$ cat config.mk
export PLATFORM = ihp-sg13g2
export DESIGN_NAME = logic_engine_pipe
export DESIGN_NICKNAME = d
export VERILOG_FILES = /design/src/rtl/logic_pkg.sv /design/src/rtl/logic_pipe_stage.sv /design/src/rtl/logic_engine_pipe.sv
export SDC_FILE = /design/constraint.sdc
export NUM_CORES = 1
export LEC_CHECK = 0
export ABC_CLOCK_PERIOD_IN_PS = 2000
export BUFFER_PORTS_ARGS = -buffer_cell sg13g2_buf_2
export CORE_ASPECT_RATIO = 1.4
export CORE_UTILIZATION = 30
export CTS_BUF_LIST = sg13g2_buf_16
export CTS_CLUSTER_DIAMETER = 100
export CTS_CLUSTER_SIZE = 4
export DETAILED_ROUTE_END_ITERATION = 10
export GPL_TIMING_DRIVEN = 1
export PLACE_DENSITY = 0.55
export RECOVER_POWER = 25
export SYNTH_ARGS = -nofsm -noshare
export SYNTH_HDL_FRONTEND = slang
export SYNTH_SLANG_ARGS = --single-unit
export TNS_END_PERCENT = 20
$ cat constraint.sdc
create_clock -name clk -period 2 [get_ports clk]
set_clock_uncertainty 0.05 [all_clocks]
set_input_delay 0.1 -clock clk [delete_from_list [all_inputs] [get_ports clk]]
set_output_delay 0.1 -clock clk [all_outputs]
set_load 0.01 [all_outputs]
$ cat src/rtl/logic_pkg.sv
// ============================================================================
// Module   : logic_pkg
// Brief    : Operation codes and flag bundle shared by the logic engine pipe.
// Revision : 1.0
// ============================================================================
`default_nettype none

package logic_pkg;

    typedef logic [2:0] op_t;

    localparam op_t OP_AND  = 3'd0;
    localparam op_t OP_OR   = 3'd1;
    localparam op_t OP_NAND = 3'd2;
    localparam op_t OP_NOR  = 3'd3;
    localparam op_t OP_XOR  = 3'd4;
    localparam op_t OP_XNOR = 3'd5;
    localparam op_t OP_NOT  = 3'd6;
    localparam op_t OP_PASS = 3'd7;

    typedef struct packed {
        logic zero;
        logic parity;
    } flags_t;

    // Flags describing an all-zero result, used as the reset value of the output slot.
    localparam flags_t C_FLAGS_RESET = '{zero: 1'b1, parity: 1'b0};

endpackage

`default_nettype wire

$ cat src/rtl/logic_pipe_stage.sv
// ============================================================================
// Module   : logic_pipe_stage
// Brief    : One valid/ready register slot carrying a result and its flags.
// Revision : 1.0
// ============================================================================
`default_nettype none

module logic_pipe_stage
    import logic_pkg::*;
#(
    parameter int WIDTH      = 8,
    parameter bit RESET_DATA = 1'b0
) (
    input  logic             clk,
    input  logic             rst,
    input  logic             up_valid,
    output logic             up_ready,
    input  logic [WIDTH-1:0] up_data,
    input  flags_t           up_flags,
    output logic             dn_valid,
    input  logic             dn_ready,
    output logic [WIDTH-1:0] dn_data,
    output flags_t           dn_flags
);

    logic             r_valid;
    logic [WIDTH-1:0] r_data;
    flags_t           r_flags;
    logic             w_load;

    // An empty slot accepts regardless of downstream, which collapses bubbles.
    assign up_ready = !r_valid || dn_ready;
    // Data only moves with a valid beat so idle-cycle operands never reach the output.
    assign w_load   = up_ready && up_valid;

    always_ff @(posedge clk) begin
        if (rst) begin
            r_valid <= 1'b0;
        end else if (up_ready) begin
            r_valid <= up_valid;
        end
    end

    generate
        if (RESET_DATA) begin : g_rst_data
            always_ff @(posedge clk) begin
                if (rst) begin
                    r_data  <= '0;
                    r_flags <= C_FLAGS_RESET;
                end else if (w_load) begin
                    r_data  <= up_data;
                    r_flags <= up_flags;
                end
            end
        end else begin : g_no_rst_data
            always_ff @(posedge clk) begin
                if (w_load) begin
                    r_data  <= up_data;
                    r_flags <= up_flags;
                end
            end
        end
    endgenerate

    assign dn_valid = r_valid;
    assign dn_data  = r_data;
    assign dn_flags = r_flags;

endmodule

`default_nettype wire

$ cat src/rtl/logic_engine_pipe.sv
// ============================================================================
// Module   : logic_engine_pipe
// Brief    : Bitwise logic engine with runtime op select, STAGES-deep
//            valid/ready pipeline, zero/parity flags and a transfer counter.
// Revision : 1.0
// ============================================================================
`default_nettype none

module logic_engine_pipe
    import logic_pkg::*;
#(
    parameter int WIDTH  = 8,
    parameter int STAGES = 2,
    parameter int CNT_W  = 16
) (
    input  logic             clk,
    input  logic             rst,
    input  logic             in_valid,
    output logic             in_ready,
    input  logic [WIDTH-1:0] in0,
    input  logic [WIDTH-1:0] in1,
    input  logic [2:0]       op,
    output logic             out_valid,
    input  logic             out_ready,
    output logic [WIDTH-1:0] out,
    output logic             zero,
    output logic             parity,
    output logic [CNT_W-1:0] xfer_count
);

    logic [WIDTH-1:0] w_result;
    logic             w_valid [0:STAGES];
    logic             w_ready [0:STAGES];
    logic [WIDTH-1:0] w_data  [0:STAGES];
    flags_t           w_flags [0:STAGES];
    logic [CNT_W-1:0] r_xfer_count;

    always_comb begin
        w_result = in0;
        case (op_t'(op))
            OP_AND:  w_result = in0 & in1;
            OP_OR:   w_result = in0 | in1;
            OP_NAND: w_result = ~(in0 & in1);
            OP_NOR:  w_result = ~(in0 | in1);
            OP_XOR:  w_result = in0 ^ in1;
            OP_XNOR: w_result = ~(in0 ^ in1);
            OP_NOT:  w_result = ~in0;
            OP_PASS: w_result = in0;
            default: w_result = in0;
        endcase
    end

    // Flags are computed once at capture and travel with the result.
    assign w_valid[0]      = in_valid;
    assign w_data[0]       = w_result;
    assign w_flags[0]      = '{zero: ~|w_result, parity: ^w_result};
    assign w_ready[STAGES] = out_ready;

    generate
        for (genvar k = 0; k < STAGES; k++) begin : g_stage
            logic_pipe_stage #(
                .WIDTH      (WIDTH),
                .RESET_DATA (k == STAGES - 1)
            ) u_stage (
                .clk      (clk),
                .rst      (rst),
                .up_valid (w_valid[k]),
                .up_ready (w_ready[k]),
                .up_data  (w_data[k]),
                .up_flags (w_flags[k]),
                .dn_valid (w_valid[k+1]),
                .dn_ready (w_ready[k+1]),
                .dn_data  (w_data[k+1]),
                .dn_flags (w_flags[k+1])
            );
        end
    endgenerate

    assign in_ready  = w_ready[0];
    assign out_valid = w_valid[STAGES];
    assign out       = w_data[STAGES];
    assign zero      = w_flags[STAGES].zero;
    assign parity    = w_flags[STAGES].parity;

    always_ff @(posedge clk) begin
        if (rst) begin
            r_xfer_count <= '0;
        end else if (out_valid && out_ready) begin
            r_xfer_count <= r_xfer_count + CNT_W'(1);
        end
    end

    assign xfer_count = r_xfer_count;

endmodule

`default_nettype wire

Word level (Yosys, flattened, before mapping) --
Index checks and enable logic that the tools add are counted.
Word-level totals: bits in registers 38, bits in latches 0, memory bits (writable) 0, bits in read-only memories 0, input bits 23, output and inout bits 28, word-level logic and storage cells 36, memories kept 0
Cells by class: $add $sub $neg 1, $mul 0, div/mod/pow operators 0, magnitude comparators 0, equal/unequal tests 7, shift-type cells 0, multiplexer cells 1, bitwise operators 7, reduce and logical (&&, ||, !) cells 11
Operator list (number):
- 8-bit one-hot mux with 8 select lines | 1
- 8-bit NOT | 4
- 16-bit by 1-bit adder with 16-bit output, second input constant | 1
- 3-bit == test, second input constant | 4
- 8-bit AND | 1
- 8-bit OR | 1
- 8-bit OR reduction | 1
- 8-bit XOR reduction | 1
- 8-bit XOR | 1
- 3-bit by 2-bit == test with 1-bit output, second input constant | 2
- 3-bit by 1-bit == test with 1-bit output, second input constant | 1
- 1-bit logical AND | 3
- 1-bit logical NOT | 3
- 3-bit logical NOT | 1
- 1-bit logical OR | 2

Longest topological paths before layout --
Gate-level depths: netlist of run 1.
depth after elaboration 5, gate-level depth with buffers 10, depth with buffers taken out 8

Cells and area by module --
From an unflattened synthesis of run 1, not the netlist that was laid out.
Unflattened totals: cells, all modules 269, area, all modules 4354.5 sq um
By module, submodules not included:
- logic_engine_pipe | instances 1, cells an instance 192, area an instance 2580.0 sq um, seq. area each 783.8 sq um
- logic_pipe_stage (g_stage[1].u_stage) | instances 1, cells an instance 50, area an instance 983.4 sq um, seq. area each 538.9 sq um
- logic_pipe_stage (g_stage[0].u_stage) | instances 1, cells an instance 27, area an instance 791.1 sq um, seq. area each 538.9 sq um

Worst setup path after synthesis of run 1 --
OpenSTA, ideal clock, no wires.
path type register to register, start register r_xfer_count[0] (netlist: xfer_count[0]), end register r_xfer_count[15] (netlist: xfer_count[15]), library setup time 0.122 ns, arrival 1.257 ns, required time 1.828 ns, path slack 0.571 ns, stages on the path, launching flop included 9, path buffers 0, clock period less this slack 1.429 ns, path through dfrbpq_1 -> and4_1 -> and3_2 -> nand3_1 -> nor2_2 -> and3_1 -> nand3_1 -> xor2_1 -> nor2_1
Between the ends: longest elaborated chain between the ends 1
Ends and longest elaborated chain:
- start, declared | RTL line logic_engine_pipe.sv:36 | logic [CNT_W-1:0] r_xfer_count;
- start signal, assigned | RTL line logic_engine_pipe.sv:89 | r_xfer_count <= r_xfer_count + CNT_W'(1);
- 16-bit by 1-bit adder with 16-bit output | RTL line logic_engine_pipe.sv:89
No other way between the ends. A chain may end at the register's enable or synchronous reset.

Final worst setup path of run 1 --
Same ends and word-level chain as after synthesis.

==> impl_metrics.env, run 1 <==
export IMPL_die_y_um=177
export IMPL_n_fill_cell=946
export IMPL_critical_path_n_buffers_inverters=0
export IMPL_power_switching_uw=376
export IMPL_globalRoutemetal3Util=0.0657
export IMPL_crit_path_max_incr_delay_ns=0.21
export IMPL_slew_headroom=0.909
export IMPL_leakagePower_nw=564
export IMPL_p_clk_frac=0.401
export IMPL_pre_cts_ws_ns=0.386
export IMPL_syn_mean_instance_area_um2=15.0
export IMPL_number_of_ports_placed_on_the_die_boundary=51
export IMPL_std_cell_rows=37
export IMPL_ys_seq_elements=38
export IMPL_arrival_ns=1.52
export IMPL_wl_metal3_um=3200
export IMPL_yosys_cell_count_top_type="sg13g2_dfrbpq_1"
export IMPL_die_width_um=137
export IMPL_antenna_found_initial=0
export IMPL_wl_metal4_um=49
export IMPL_share_of_the_synthesized_area_in_the_top_cell_type=0.429
export IMPL_routed_wl_per_cell_um=19.3
export IMPL_cts_repair_timing_setup_buffer_count=0
export IMPL_crit_path_max_delay_cell_type="sg13g2_dfrbpq_1"
export IMPL_fin_ws_ns=0.466
export IMPL_grt_remaining_overflow=0
export IMPL_tightest_slew_ns=0.227
export IMPL_gp_congestion=0.510
export IMPL_min_path_type="in -> reg"
export IMPL_metal2_length_um=4330
export IMPL_critical_path_startpoint_type="register"
export IMPL_synth_top_area_cells="sg13g2_dfrbpq_1 43%, sg13g2_xnor2_1 6.7%, sg13g2_nand2_1 6.2%"
export IMPL_postCtsResizedCells=0
export IMPL_cp_cell_sequence="and4_1 -> and3_2 -> nand3_1 -> nor2_2 -> and3_1 -> nand3_1 -> xor2_1 -> nor2_1"
export IMPL_flip_flop_and_latch_area_um2=1860
export IMPL_floorplan_initialDensity=0.306
export IMPL_core_region_area_um2=14200
export IMPL_layout_worst_path_cycle_share=0.767
export IMPL_dp_cells=381
export IMPL_hpwl_reported_at_the_end_of_detailed_placement_um=6150
export IMPL_comb_power_share=0.100
export IMPL_post_synth_instance_area_um2=4330
export IMPL_worst_path_most_repeated_cell="sg13g2_nand3_1"
export IMPL_flow_area_growth_from_synthesis_pct=25.5
export IMPL_final_count_of_negative_setup_slack_endpoints=0
export IMPL_via_count=2050
export IMPL_critical_path_top_delay_family="simple AND/OR/NAND/NOR gates"
export IMPL_synth_instances=289
export IMPL_netlist_cell_type_count=30
export IMPL_metal4_usage=0
export IMPL_insertion_delay_ns=0.16
export IMPL_finalMaxSlewViolations=0
export IMPL_fmax_ghz=0.652
export IMPL_critPathMaxFanout=7
export IMPL_drt_initial_drc_count=73
export IMPL_antenna_cells=0
export IMPL_tritoncts_buffers=9
export IMPL_setup_total_negative_slack_ns=0
export IMPL_dpl_cell_area_um2=5050
export IMPL_post_synth_top_area_cell="sg13g2_dfrbpq_1"
export IMPL_cellPowerDensity_nw_per_um2=410
export IMPL_layout_nets=415
export IMPL_ctsHtreeMaxLevel=3
export IMPL_grt_pass1_wl_um=12100
export IMPL_detail_route_drc_violations=0
export IMPL_endpoint_kind="register"
export IMPL_ys_warnings_count=1
export IMPL_critical_path_required_ns=1.99
export IMPL_vias_per_cell=5.23
export IMPL_synth_top_cells_by_count="38 x sg13g2_dfrbpq_1, 37 x sg13g2_nand2_1, 27 x sg13g2_a21oi_1"
export IMPL_ctsLongestPathBuffers=2
export IMPL_area_of_the_die_um2=24200
export IMPL_groute_layer_metal2_usage=0.117
export IMPL_place_port_buffers=50
export IMPL_seq_area_frac_synth=0.429
export IMPL_post_layout_nonfiller_instances=392
export IMPL_postRouteWirelength_um=7580
export IMPL_finalPower_mw=2.23
export IMPL_p_seq_frac=0.499
export IMPL_globalRouteTotalUtil=0.0444
export IMPL_grt_max_degree=9
export IMPL_clock_sinks=38
export IMPL_layer_with_the_highest_usage_after_global_routing="Metal2"
export IMPL_rsz_0062_raised_after_global_routing="no"
export IMPL_finalHoldViolCount=0
export IMPL_power_switching_share=0.168
export IMPL_maxCapViolations=0
export IMPL_ys_dominant_reg_cell="sg13g2_dfrbpq_1"
export IMPL_critical_path_class="reg -> reg"
export IMPL_drv_fanout=0
export IMPL_final_area_um2=5440
export IMPL_layout_min_cycle_time_ns=1.53
export IMPL_worst_setup_hold_path_clk_slew_ns=0.02
export IMPL_cts_tree="done"
export IMPL_p_int_mw=1.85
export IMPL_fraction_of_layout_instances_using_a_drive_strength_above_1=0.122
export IMPL_iteration_count_of_the_initial_detailed_routing_pass=4
export IMPL_multi_input_area_um2=2240
export IMPL_first_global_vias=2033
export IMPL_vdd_ir_drop_worst_mv=11.2
export IMPL_post_cts_hold_buffer_count=0
export IMPL_cell_at_the_root_of_the_clock_tree="sg13g2_buf_16"
export IMPL_ant_nets=0
export IMPL_tap_cell_count=0
export IMPL_run_status="finished clean"
-- layer usage --
layer | vias to the layer above | share of wire
Metal2 | 860 | 0.57
Metal1 | 1172 | -
Metal3 | 18 | 0.42
Metal4 | 0 | 0.0065
Metal5 | - | 0
-- registers in the layout, summed over array words and instances (netlist names) --
name / count
g_stage.u_stage.dn_valid: 2
xfer_count: 16
g_stage.u_stage.dn_flags: 4
g_stage.u_stage.dn_data: 16
-- placed cells by master (no fill, tap or decap), drive strengths merged, types with 2 or more instances in the layout --
master | Yosys | routed
tiehi | 1 | 38
o21ai | 25 | 25
nand2b | 2 | 2
buf | 14 | 78
dfrbpq | 38 | 38
a21oi | 28 | 28
and2 | 2 | 2
mux2 | 8 | 8
xor2 | 11 | 11
nor3 | 16 | 16
nand3 | 4 | 4
or2 | 10 | 10
and3 | 2 | 2
xnor2 | 20 | 20
inv | 14 | 16
and4 | 2 | 2
nand2 | 37 | 37
nor2 | 18 | 18
nor4 | 2 | 2
a221oi | 8 | 8
nor2b | 25 | 25
-- per-stage QoR --
stage / util / hold slack (ns)
6_report: 0.384 / 0.0425
5_1_grt: 0.384 / 0.0485
4_1_cts: 0.386 / 0.0375
3_5_place_dp: 0.356 / 0.209
3_3_place_gp: 0.356 / 0.209
2_1_floorplan: - / 0.153
-- power by group through the flow --
stage / Clock (mW) / Combinational (mW) / Sequential (mW)
5_1_grt: 0.933 / 0.251 / 1.12
4_1_cts: 0.912 / 0.226 / 1.12
6_report: 0.894 / 0.222 / 1.11
3_5_place_dp: 0 / 0.226 / 1.12
2_1_floorplan: 0 / 0.158 / 1.12
3_3_place_gp: 0 / 0.225 / 1.12
-- final cells by class --
| class | instances | share of cell area |
|---|---|---|
| Inverter | 14 | 0.0140 |
| Sequential cell | 38 | 0.342 |
| Multi-Input combinational cell | 222 | 0.413 |
| Clock buffer | 9 | 0.0751 |
| Clock inverter | 2 | 0.00200 |
| Tie cell | 38 | 0.0507 |
| Timing Repair Buffer | 69 | 0.103 |
-- logic make-up (layout without fill, tap and decap cells) --
family | count (synthesis) | after routing | synth area share
and+or+nand+nor | 121 | 121 | 0.239
AOI/OAI and AO/OA | 62 | 62 | 0.142
DFF | 38 | 38 | 0.429
xor gates and xnor gates | 31 | 31 | 0.104
buffers and inverters | 28 | 94 | 0.0511
muxes | 8 | 8 | 0.0335
other | 1 | 38 | 0.00167
-- path summary, 6_finish.rpt --
| check | startpoint | end | slack (ns) | cells past startpoint |
|---|---|---|---|---|
| hold / removal | rst | g_stage[1].u_stage.dn_data[2]$_SDFFE_PP0P_ | 0.04 | 2 |
| hold reg to reg | g_stage[0].u_stage.dn_flags[0]$_DFFE_PP_ | g_stage[0].u_stage.dn_flags[0]$_DFFE_PP_ | 0.23 | 2 |
| setup reg to reg | xfer_count[0]$_SDFFE_PP0P_ | xfer_count[15]$_SDFFE_PP0P_ | 0.47 | 8 |
| setup / recovery | xfer_count[0]$_SDFFE_PP0P_ | xfer_count[15]$_SDFFE_PP0P_ | 0.47 | 8 |
(Power assumes the default switching activity.)
==> run 2, diff against run 1 <==
--- a/config.mk
+++ b/config.mk
@@ -5,7 +5,7 @@
 export SDC_FILE = /design/constraint.sdc
 export NUM_CORES = 1
 export LEC_CHECK = 0
-export ABC_CLOCK_PERIOD_IN_PS = 2000
+export ABC_CLOCK_PERIOD_IN_PS = 1600
 export BUFFER_PORTS_ARGS = -buffer_cell sg13g2_buf_2
 export CORE_ASPECT_RATIO = 1.4
 export CORE_UTILIZATION = 30
==> constraint.sdc (replaced) <==
create_clock -name clk -period 1.6 [get_ports clk]
set_clock_uncertainty 0.05 [all_clocks]
set_input_delay 0.08 -clock clk [delete_from_list [all_inputs] [get_ports clk]]
set_output_delay 0.08 -clock clk [all_outputs]
set_load 0.01 [all_outputs]
==> impl_metrics.env, run 2 (same netlist as run 1, synthesis figures left out) <==
export IMPL_min_delay_worst_endpoint="g_stage[1].u_stage.dn_data[2]$_SDFFE_PP0P_"
export IMPL_routed_wl_per_cell_um=19.2
export IMPL_p_seq_frac=0.498
export IMPL_layout_min_cycle_time_ns=1.45
export IMPL_std_cell_rows=37
export IMPL_final_count_of_negative_setup_slack_endpoints=0
export IMPL_place_port_buffers=50
export IMPL_drv_fanout=0
export IMPL_layout_worst_path_cycle_share=0.908
export IMPL_finalHoldViolCount=0
export IMPL_power_switching_uw=475
export IMPL_hold_path_depth=2
export IMPL_critical_path_n_buffers_inverters=0
export IMPL_ctsLongestPathBuffers=2
export IMPL_die_width_um=137
export IMPL_highest_layer="Metal4"
export IMPL_rsz_0062_raised_after_global_routing="yes"
export IMPL_wl_metal4_um=36
export IMPL_antenna_cells=0
export IMPL_final_cell_mix="39 x sg13g2_buf_2, 38 x sg13g2_dfrbpq_1, 38 x sg13g2_tiehi"
export IMPL_critical_path_required_ns=1.58
export IMPL_fmax_ghz=0.688
export IMPL_worst_hold_startpoint="rst"
export IMPL_tightest_slew_ns=0.232
export IMPL_fraction_of_layout_instances_using_a_drive_strength_above_1=0.133
export IMPL_die_y_um=177
export IMPL_critical_path_class="reg -> reg"
export IMPL_floorplan_initialDensity=0.306
export IMPL_p_clk_frac=0.400
export IMPL_via_count=2074
export IMPL_power_switching_share=0.170
export IMPL_r2r_slack_ns=0.15
export IMPL_grt_pass1_wl_um=12300
export IMPL_crit_path_max_incr_delay_ns=0.21
export IMPL_clock_sinks=38
export IMPL_endpoint_kind="register"
export IMPL_reg2reg_depth=8
export IMPL_n_fill_cell=925
export IMPL_ant_nets=0
export IMPL_slew_headroom=0.907
export IMPL_insertion_delay_ns=0.16
export IMPL_core_region_area_um2=14200
export IMPL_cp_cell_sequence="and4_1 -> and3_2 -> nand3_1 -> nor2_2 -> and3_1 -> nand3_1 -> xor2_1 -> nor2_1"
export IMPL_maxCapViolations=0
export IMPL_critical_path_top_delay_family="simple AND/OR/NAND/NOR gates"
export IMPL_post_cts_hold_buffer_count=0
export IMPL_pre_cts_ws_ns=0.109
export IMPL_first_global_vias=2145
export IMPL_vias_per_cell=5.20
export IMPL_metal2_length_um=4380
export IMPL_cellPowerDensity_nw_per_um2=509
export IMPL_fin_ws_ns=0.148
export IMPL_critPathMaxFanout=4
export IMPL_finish_utilization=0.388
export IMPL_wl_metal3_um=3230
export IMPL_globalRouteTotalUtil=0.0452
export IMPL_vdd_ir_drop_worst_mv=4.21
export IMPL_crit_path_max_delay_cell_type="sg13g2_dfrbpq_1"
export IMPL_r2r_start="xfer_count[0]$_SDFFE_PP0P_"
export IMPL_ctsHtreeMaxLevel=3
export IMPL_tritoncts_buffers=9
export IMPL_p_int_mw=2.32
export IMPL_critical_path_startpoint_type="register"
export IMPL_most_common_library_cell_in_the_layout_ignoring_fill_and_taps="sg13g2_buf_2"
export IMPL_number_of_ports_placed_on_the_die_boundary=51
export IMPL_worst_path_most_repeated_cell="sg13g2_nand3_1"
export IMPL_finalMaxSlewViolations=0
export IMPL_grt_max_degree=9
export IMPL_tap_cell_count=0
export IMPL_detail_route_drc_violations=0
export IMPL_layout_nets=422
export IMPL_leakagePower_nw=564
export IMPL_area_of_the_die_um2=24200
export IMPL_antenna_found_initial=0
export IMPL_grt_remaining_overflow=0
export IMPL_min_path_type="in -> reg"
export IMPL_worst_setup_hold_path_clk_slew_ns=0.02
export IMPL_crit_reg2reg_capture="xfer_count[15]$_SDFFE_PP0P_"
export IMPL_hpwl_reported_at_the_end_of_detailed_placement_um=6340
export IMPL_flow_area_growth_from_synthesis_pct=26.9
export IMPL_arrival_ns=1.44
export IMPL_iteration_count_of_the_initial_detailed_routing_pass=4
export IMPL_cts_tree="done"
export IMPL_comb_power_share=0.102
export IMPL_cell_at_the_root_of_the_clock_tree="sg13g2_buf_16"
export IMPL_gp_congestion=0.504
export IMPL_drt_initial_drc_count=75
export IMPL_run_status="finished clean"
export IMPL_finalPower_mw=2.80
export IMPL_postRouteWirelength_um=7640
## run 2: final cells by class
type | instances | area (µm²) | area share
inverters | 14 | 76.2 | 0.0139
clock buffers | 9 | 408 | 0.0742
repair buffers | 76 | 622 | 0.113
clock inverters | 2 | 10.9 | 0.00198
flip-flops and latches | 38 | 1860 | 0.339
multi-input cells | 222 | 2240 | 0.408
tie cells | 38 | 276 | 0.0501
## run 2: power groups by stage
| stage | Clock, mW | Combinational [mW] | Sequential [mW] |
|---|---|---|---|
| 4_1_cts | 1.14 | 0.290 | 1.40 |
| 6_report | 1.12 | 0.284 | 1.39 |
| 3_3_place_gp | 0 | 0.288 | 1.40 |
| 3_5_place_dp | 0 | 0.289 | 1.40 |
| 5_1_grt | 1.18 | 0.320 | 1.40 |
| 2_1_floorplan | 0 | 0.198 | 1.40 |
## run 2: worst max path at each step
| stage | start | endpoint | depth (start not counted) |
|---|---|---|---|
| 6_report | xfer_count[0]$_SDFFE_PP0P_ | xfer_count[15]$_SDFFE_PP0P_ | 8 |
| 2_1_floorplan | xfer_count[0]$_SDFFE_PP0P_ | xfer_count[15]$_SDFFE_PP0P_ | 8 |
| 3_5_place_dp | op[0] | g_stage[0].u_stage.dn_flags[0]$_DFFE_PP_ | 11 |
| 5_1_grt | xfer_count[0]$_SDFFE_PP0P_ | xfer_count[15]$_SDFFE_PP0P_ | 8 |
| 3_3_place_gp | op[0] | g_stage[0].u_stage.dn_flags[0]$_DFFE_PP_ | 11 |
| 4_1_cts | xfer_count[0]$_SDFFE_PP0P_ | xfer_count[11]$_SDFFE_PP0P_ | 8 |
## run 2: repair_timing
action                                  4_1_cts  5_1_grt
resized for setup                             0        1
setup buffers                                 0        0
endpoints found under the setup margin        0        3
## run 2: metal layers
| metal | track usage | up-vias |
|---|---|---|
| Metal3 | 0.0681 | 19 |
| Metal1 | - | 1185 |
| Metal4 | 0 | 0 |
| Metal5 | 0 | - |
| Metal2 | 0.117 | 870 |
## run 2: through the flow
stage          TNS, ns  cells  cell area [µm²]  hold slack (ns)
2_1_floorplan        0    326             4600            0.133
3_5_place_dp         0    388             5110            0.191
4_1_cts              0    399             5530           0.0141
6_report             0    399             5500           0.0249
5_1_grt        -0.0107    399             5500           0.0182
3_3_place_gp         0    388             5110            0.190
==> run 3, diff against run 2 <==
--- a/config.mk
+++ b/config.mk
@@ -7,7 +7,6 @@
 export LEC_CHECK = 0
 export ABC_CLOCK_PERIOD_IN_PS = 1600
 export BUFFER_PORTS_ARGS = -buffer_cell sg13g2_buf_2
-export CORE_ASPECT_RATIO = 1.4
 export CORE_UTILIZATION = 30
 export CTS_BUF_LIST = sg13g2_buf_16
 export CTS_CLUSTER_DIAMETER = 100
==> impl_metrics.env, run 3 (same netlist as run 1, synthesis figures left out) <==
export IMPL_run_status="finished clean"
export IMPL_critical_path_class="reg -> reg"
export IMPL_core_region_area_um2=14000
export IMPL_final_area_um2=5530
export IMPL_clock_sinks=38
export IMPL_fraction_of_layout_instances_using_a_drive_strength_above_1=0.135
export IMPL_flip_flop_and_latch_area_um2=1860
export IMPL_tightest_slew_ns=0.274
export IMPL_setup_total_negative_slack_ns=0
export IMPL_maxCapViolations=0
export IMPL_place_port_buffers=50
export IMPL_iteration_count_of_the_initial_detailed_routing_pass=6
export IMPL_finalHoldViolCount=0
export IMPL_wl_metal3_um=3430
export IMPL_endpoint_kind="register"
export IMPL_min_path_type="in -> reg"
export IMPL_leakagePower_nw=552
export IMPL_worst_setup_hold_path_clk_slew_ns=0.02
export IMPL_critical_path_n_buffers_inverters=0
export IMPL_final_count_of_negative_setup_slack_endpoints=0
export IMPL_vdd_ir_drop_worst_mv=8.44
export IMPL_via_count=2112
export IMPL_crit_path_max_incr_delay_ns=0.21
export IMPL_finish_utilization=0.395
export IMPL_post_layout_nonfiller_instances=400
export IMPL_dp_cells=389
export IMPL_cts_repair_timing_setup_buffer_count=0
export IMPL_cts_tree="done"
export IMPL_vias_per_cell=5.28
export IMPL_insertion_delay_ns=0.16
export IMPL_dpl_cell_area_um2=5140
export IMPL_globalRouteTotalUtil=0.0485
export IMPL_fmax_ghz=0.691
export IMPL_grt_remaining_overflow=0
export IMPL_flow_area_growth_from_synthesis_pct=27.5
export IMPL_layout_worst_path_cycle_share=0.904
export IMPL_postRouteWirelength_um=8200
export IMPL_die_y_um=155
export IMPL_finalMaxSlewViolations=0
export IMPL_finalPower_mw=2.82
export IMPL_ant_nets=0
export IMPL_detail_route_drc_violations=0
export IMPL_worst_path_most_repeated_cell="sg13g2_nand3_1"
export IMPL_ctsHtreeMaxLevel=3
export IMPL_cp_cell_sequence="and4_1 -> and3_2 -> nand3_1 -> nor2_2 -> and3_1 -> nand3_1 -> xor2_1 -> nor2_1"
export IMPL_rsz_0062_raised_after_global_routing="no"
export IMPL_final_cell_mix="38 x sg13g2_dfrbpq_1, 38 x sg13g2_tiehi, 38 x sg13g2_buf_2"
export IMPL_die_width_um=155
export IMPL_hpwl_reported_at_the_end_of_detailed_placement_um=6540
export IMPL_routed_wl_per_cell_um=20.5
export IMPL_area_of_the_die_um2=24100
export IMPL_slew_headroom=0.891
export IMPL_gp_congestion=0.495
export IMPL_grt_pass1_wl_um=13600
export IMPL_floorplan_initialDensity=0.309
export IMPL_critical_path_required_ns=1.59
export IMPL_drt_initial_drc_count=91
export IMPL_crit_path_max_delay_cell_type="sg13g2_dfrbpq_1"
export IMPL_cell_at_the_root_of_the_clock_tree="sg13g2_buf_16"
export IMPL_metal2_length_um=4720
export IMPL_critPathMaxFanout=4
export IMPL_antenna_found_initial=0
export IMPL_tritoncts_buffers=9
export IMPL_layout_nets=423
export IMPL_tap_cell_count=0
export IMPL_first_global_vias=2171
export IMPL_number_of_ports_placed_on_the_die_boundary=51
export IMPL_arrival_ns=1.43
export IMPL_layout_min_cycle_time_ns=1.45
export IMPL_multi_input_area_um2=2240
export IMPL_ctsLongestPathBuffers=2
export IMPL_std_cell_rows=31
export IMPL_cellPowerDensity_nw_per_um2=510
export IMPL_grt_max_degree=9
export IMPL_drv_fanout=0
export IMPL_critical_path_startpoint_type="register"
export IMPL_wl_metal4_um=45
export IMPL_critical_path_top_delay_family="simple AND/OR/NAND/NOR gates"
export IMPL_n_fill_cell=921
export IMPL_antenna_cells=0
[run 3: changes by cell type in the layout (fill, tap and decap cells not counted)]
cell and change:
sg13g2_buf_2 -1, sg13g2_buf_4 +1, sg13g2_buf_8 +1
[run 3: layout make-up]
class                   count  area share
inverters                  14      0.0138
clock buffers               9      0.0738
flip-flops and latches     38       0.337
multi-input cells         222       0.406
repair buffers             77       0.118
tie cells                  38      0.0499
clock inverters             2     0.00197
[run 3: worst paths after layout]
check	start	endpoint	slack (ns)	cells past startpoint
max reg2reg	xfer_count[0]$_SDFFE_PP0P_	xfer_count[15]$_SDFFE_PP0P_	0.15	8
min	rst	g_stage[1].u_stage.dn_data[1]$_SDFFE_PP0P_	0.02	2
min reg2reg	g_stage[1].u_stage.dn_data[7]$_SDFFE_PP0P_	g_stage[1].u_stage.dn_data[7]$_SDFFE_PP0P_	0.24	2
max	xfer_count[0]$_SDFFE_PP0P_	xfer_count[15]$_SDFFE_PP0P_	0.15	8
[run 3: power by group]
group / internal (mW) / total, mW / switching [mW]
clock: 0.819 / 1.13 / 0.315
combinational: 0.133 / 0.290 / 0.157
sequential: 1.37 / 1.40 / 0.0253
[run 3: metal layers]
metal / share of wire / track usage / up-vias
Metal1: - / - / 1187
Metal3: 0.42 / 0.0742 / 16
Metal5: 0 / 0 / -
Metal4: 0.0055 / 0 / 0
Metal2: 0.58 / 0.126 / 909
[run 3: stage by stage]
stage | hold WS, ns | setup slack (ns)
detailed placement | 0.195 | 0.100
finish | 0.0228 | 0.153
global route | 0.0393 | 0.0265
global placement | 0.194 | 0.132
floorplan | 0.133 | 0.171
CTS | 0.0197 | 0.133
[run 3: timing repair]
action                     CTS  global route
resized for setup            0             1
hold endpoints to repair     0             0
setup endpoints to repair    0             1
hold buffers                 0             0
[run 3: worst reg2reg max path: stages, from the launching register on]
cell             delay [ns]
sg13g2_dfrbpq_1        0.21
sg13g2_and4_1          0.20
sg13g2_and3_2          0.18
sg13g2_nand3_1         0.14
sg13g2_nor2_2          0.09
sg13g2_and3_1          0.17
sg13g2_nand3_1         0.11
sg13g2_xor2_1          0.11
sg13g2_nor2_1          0.06
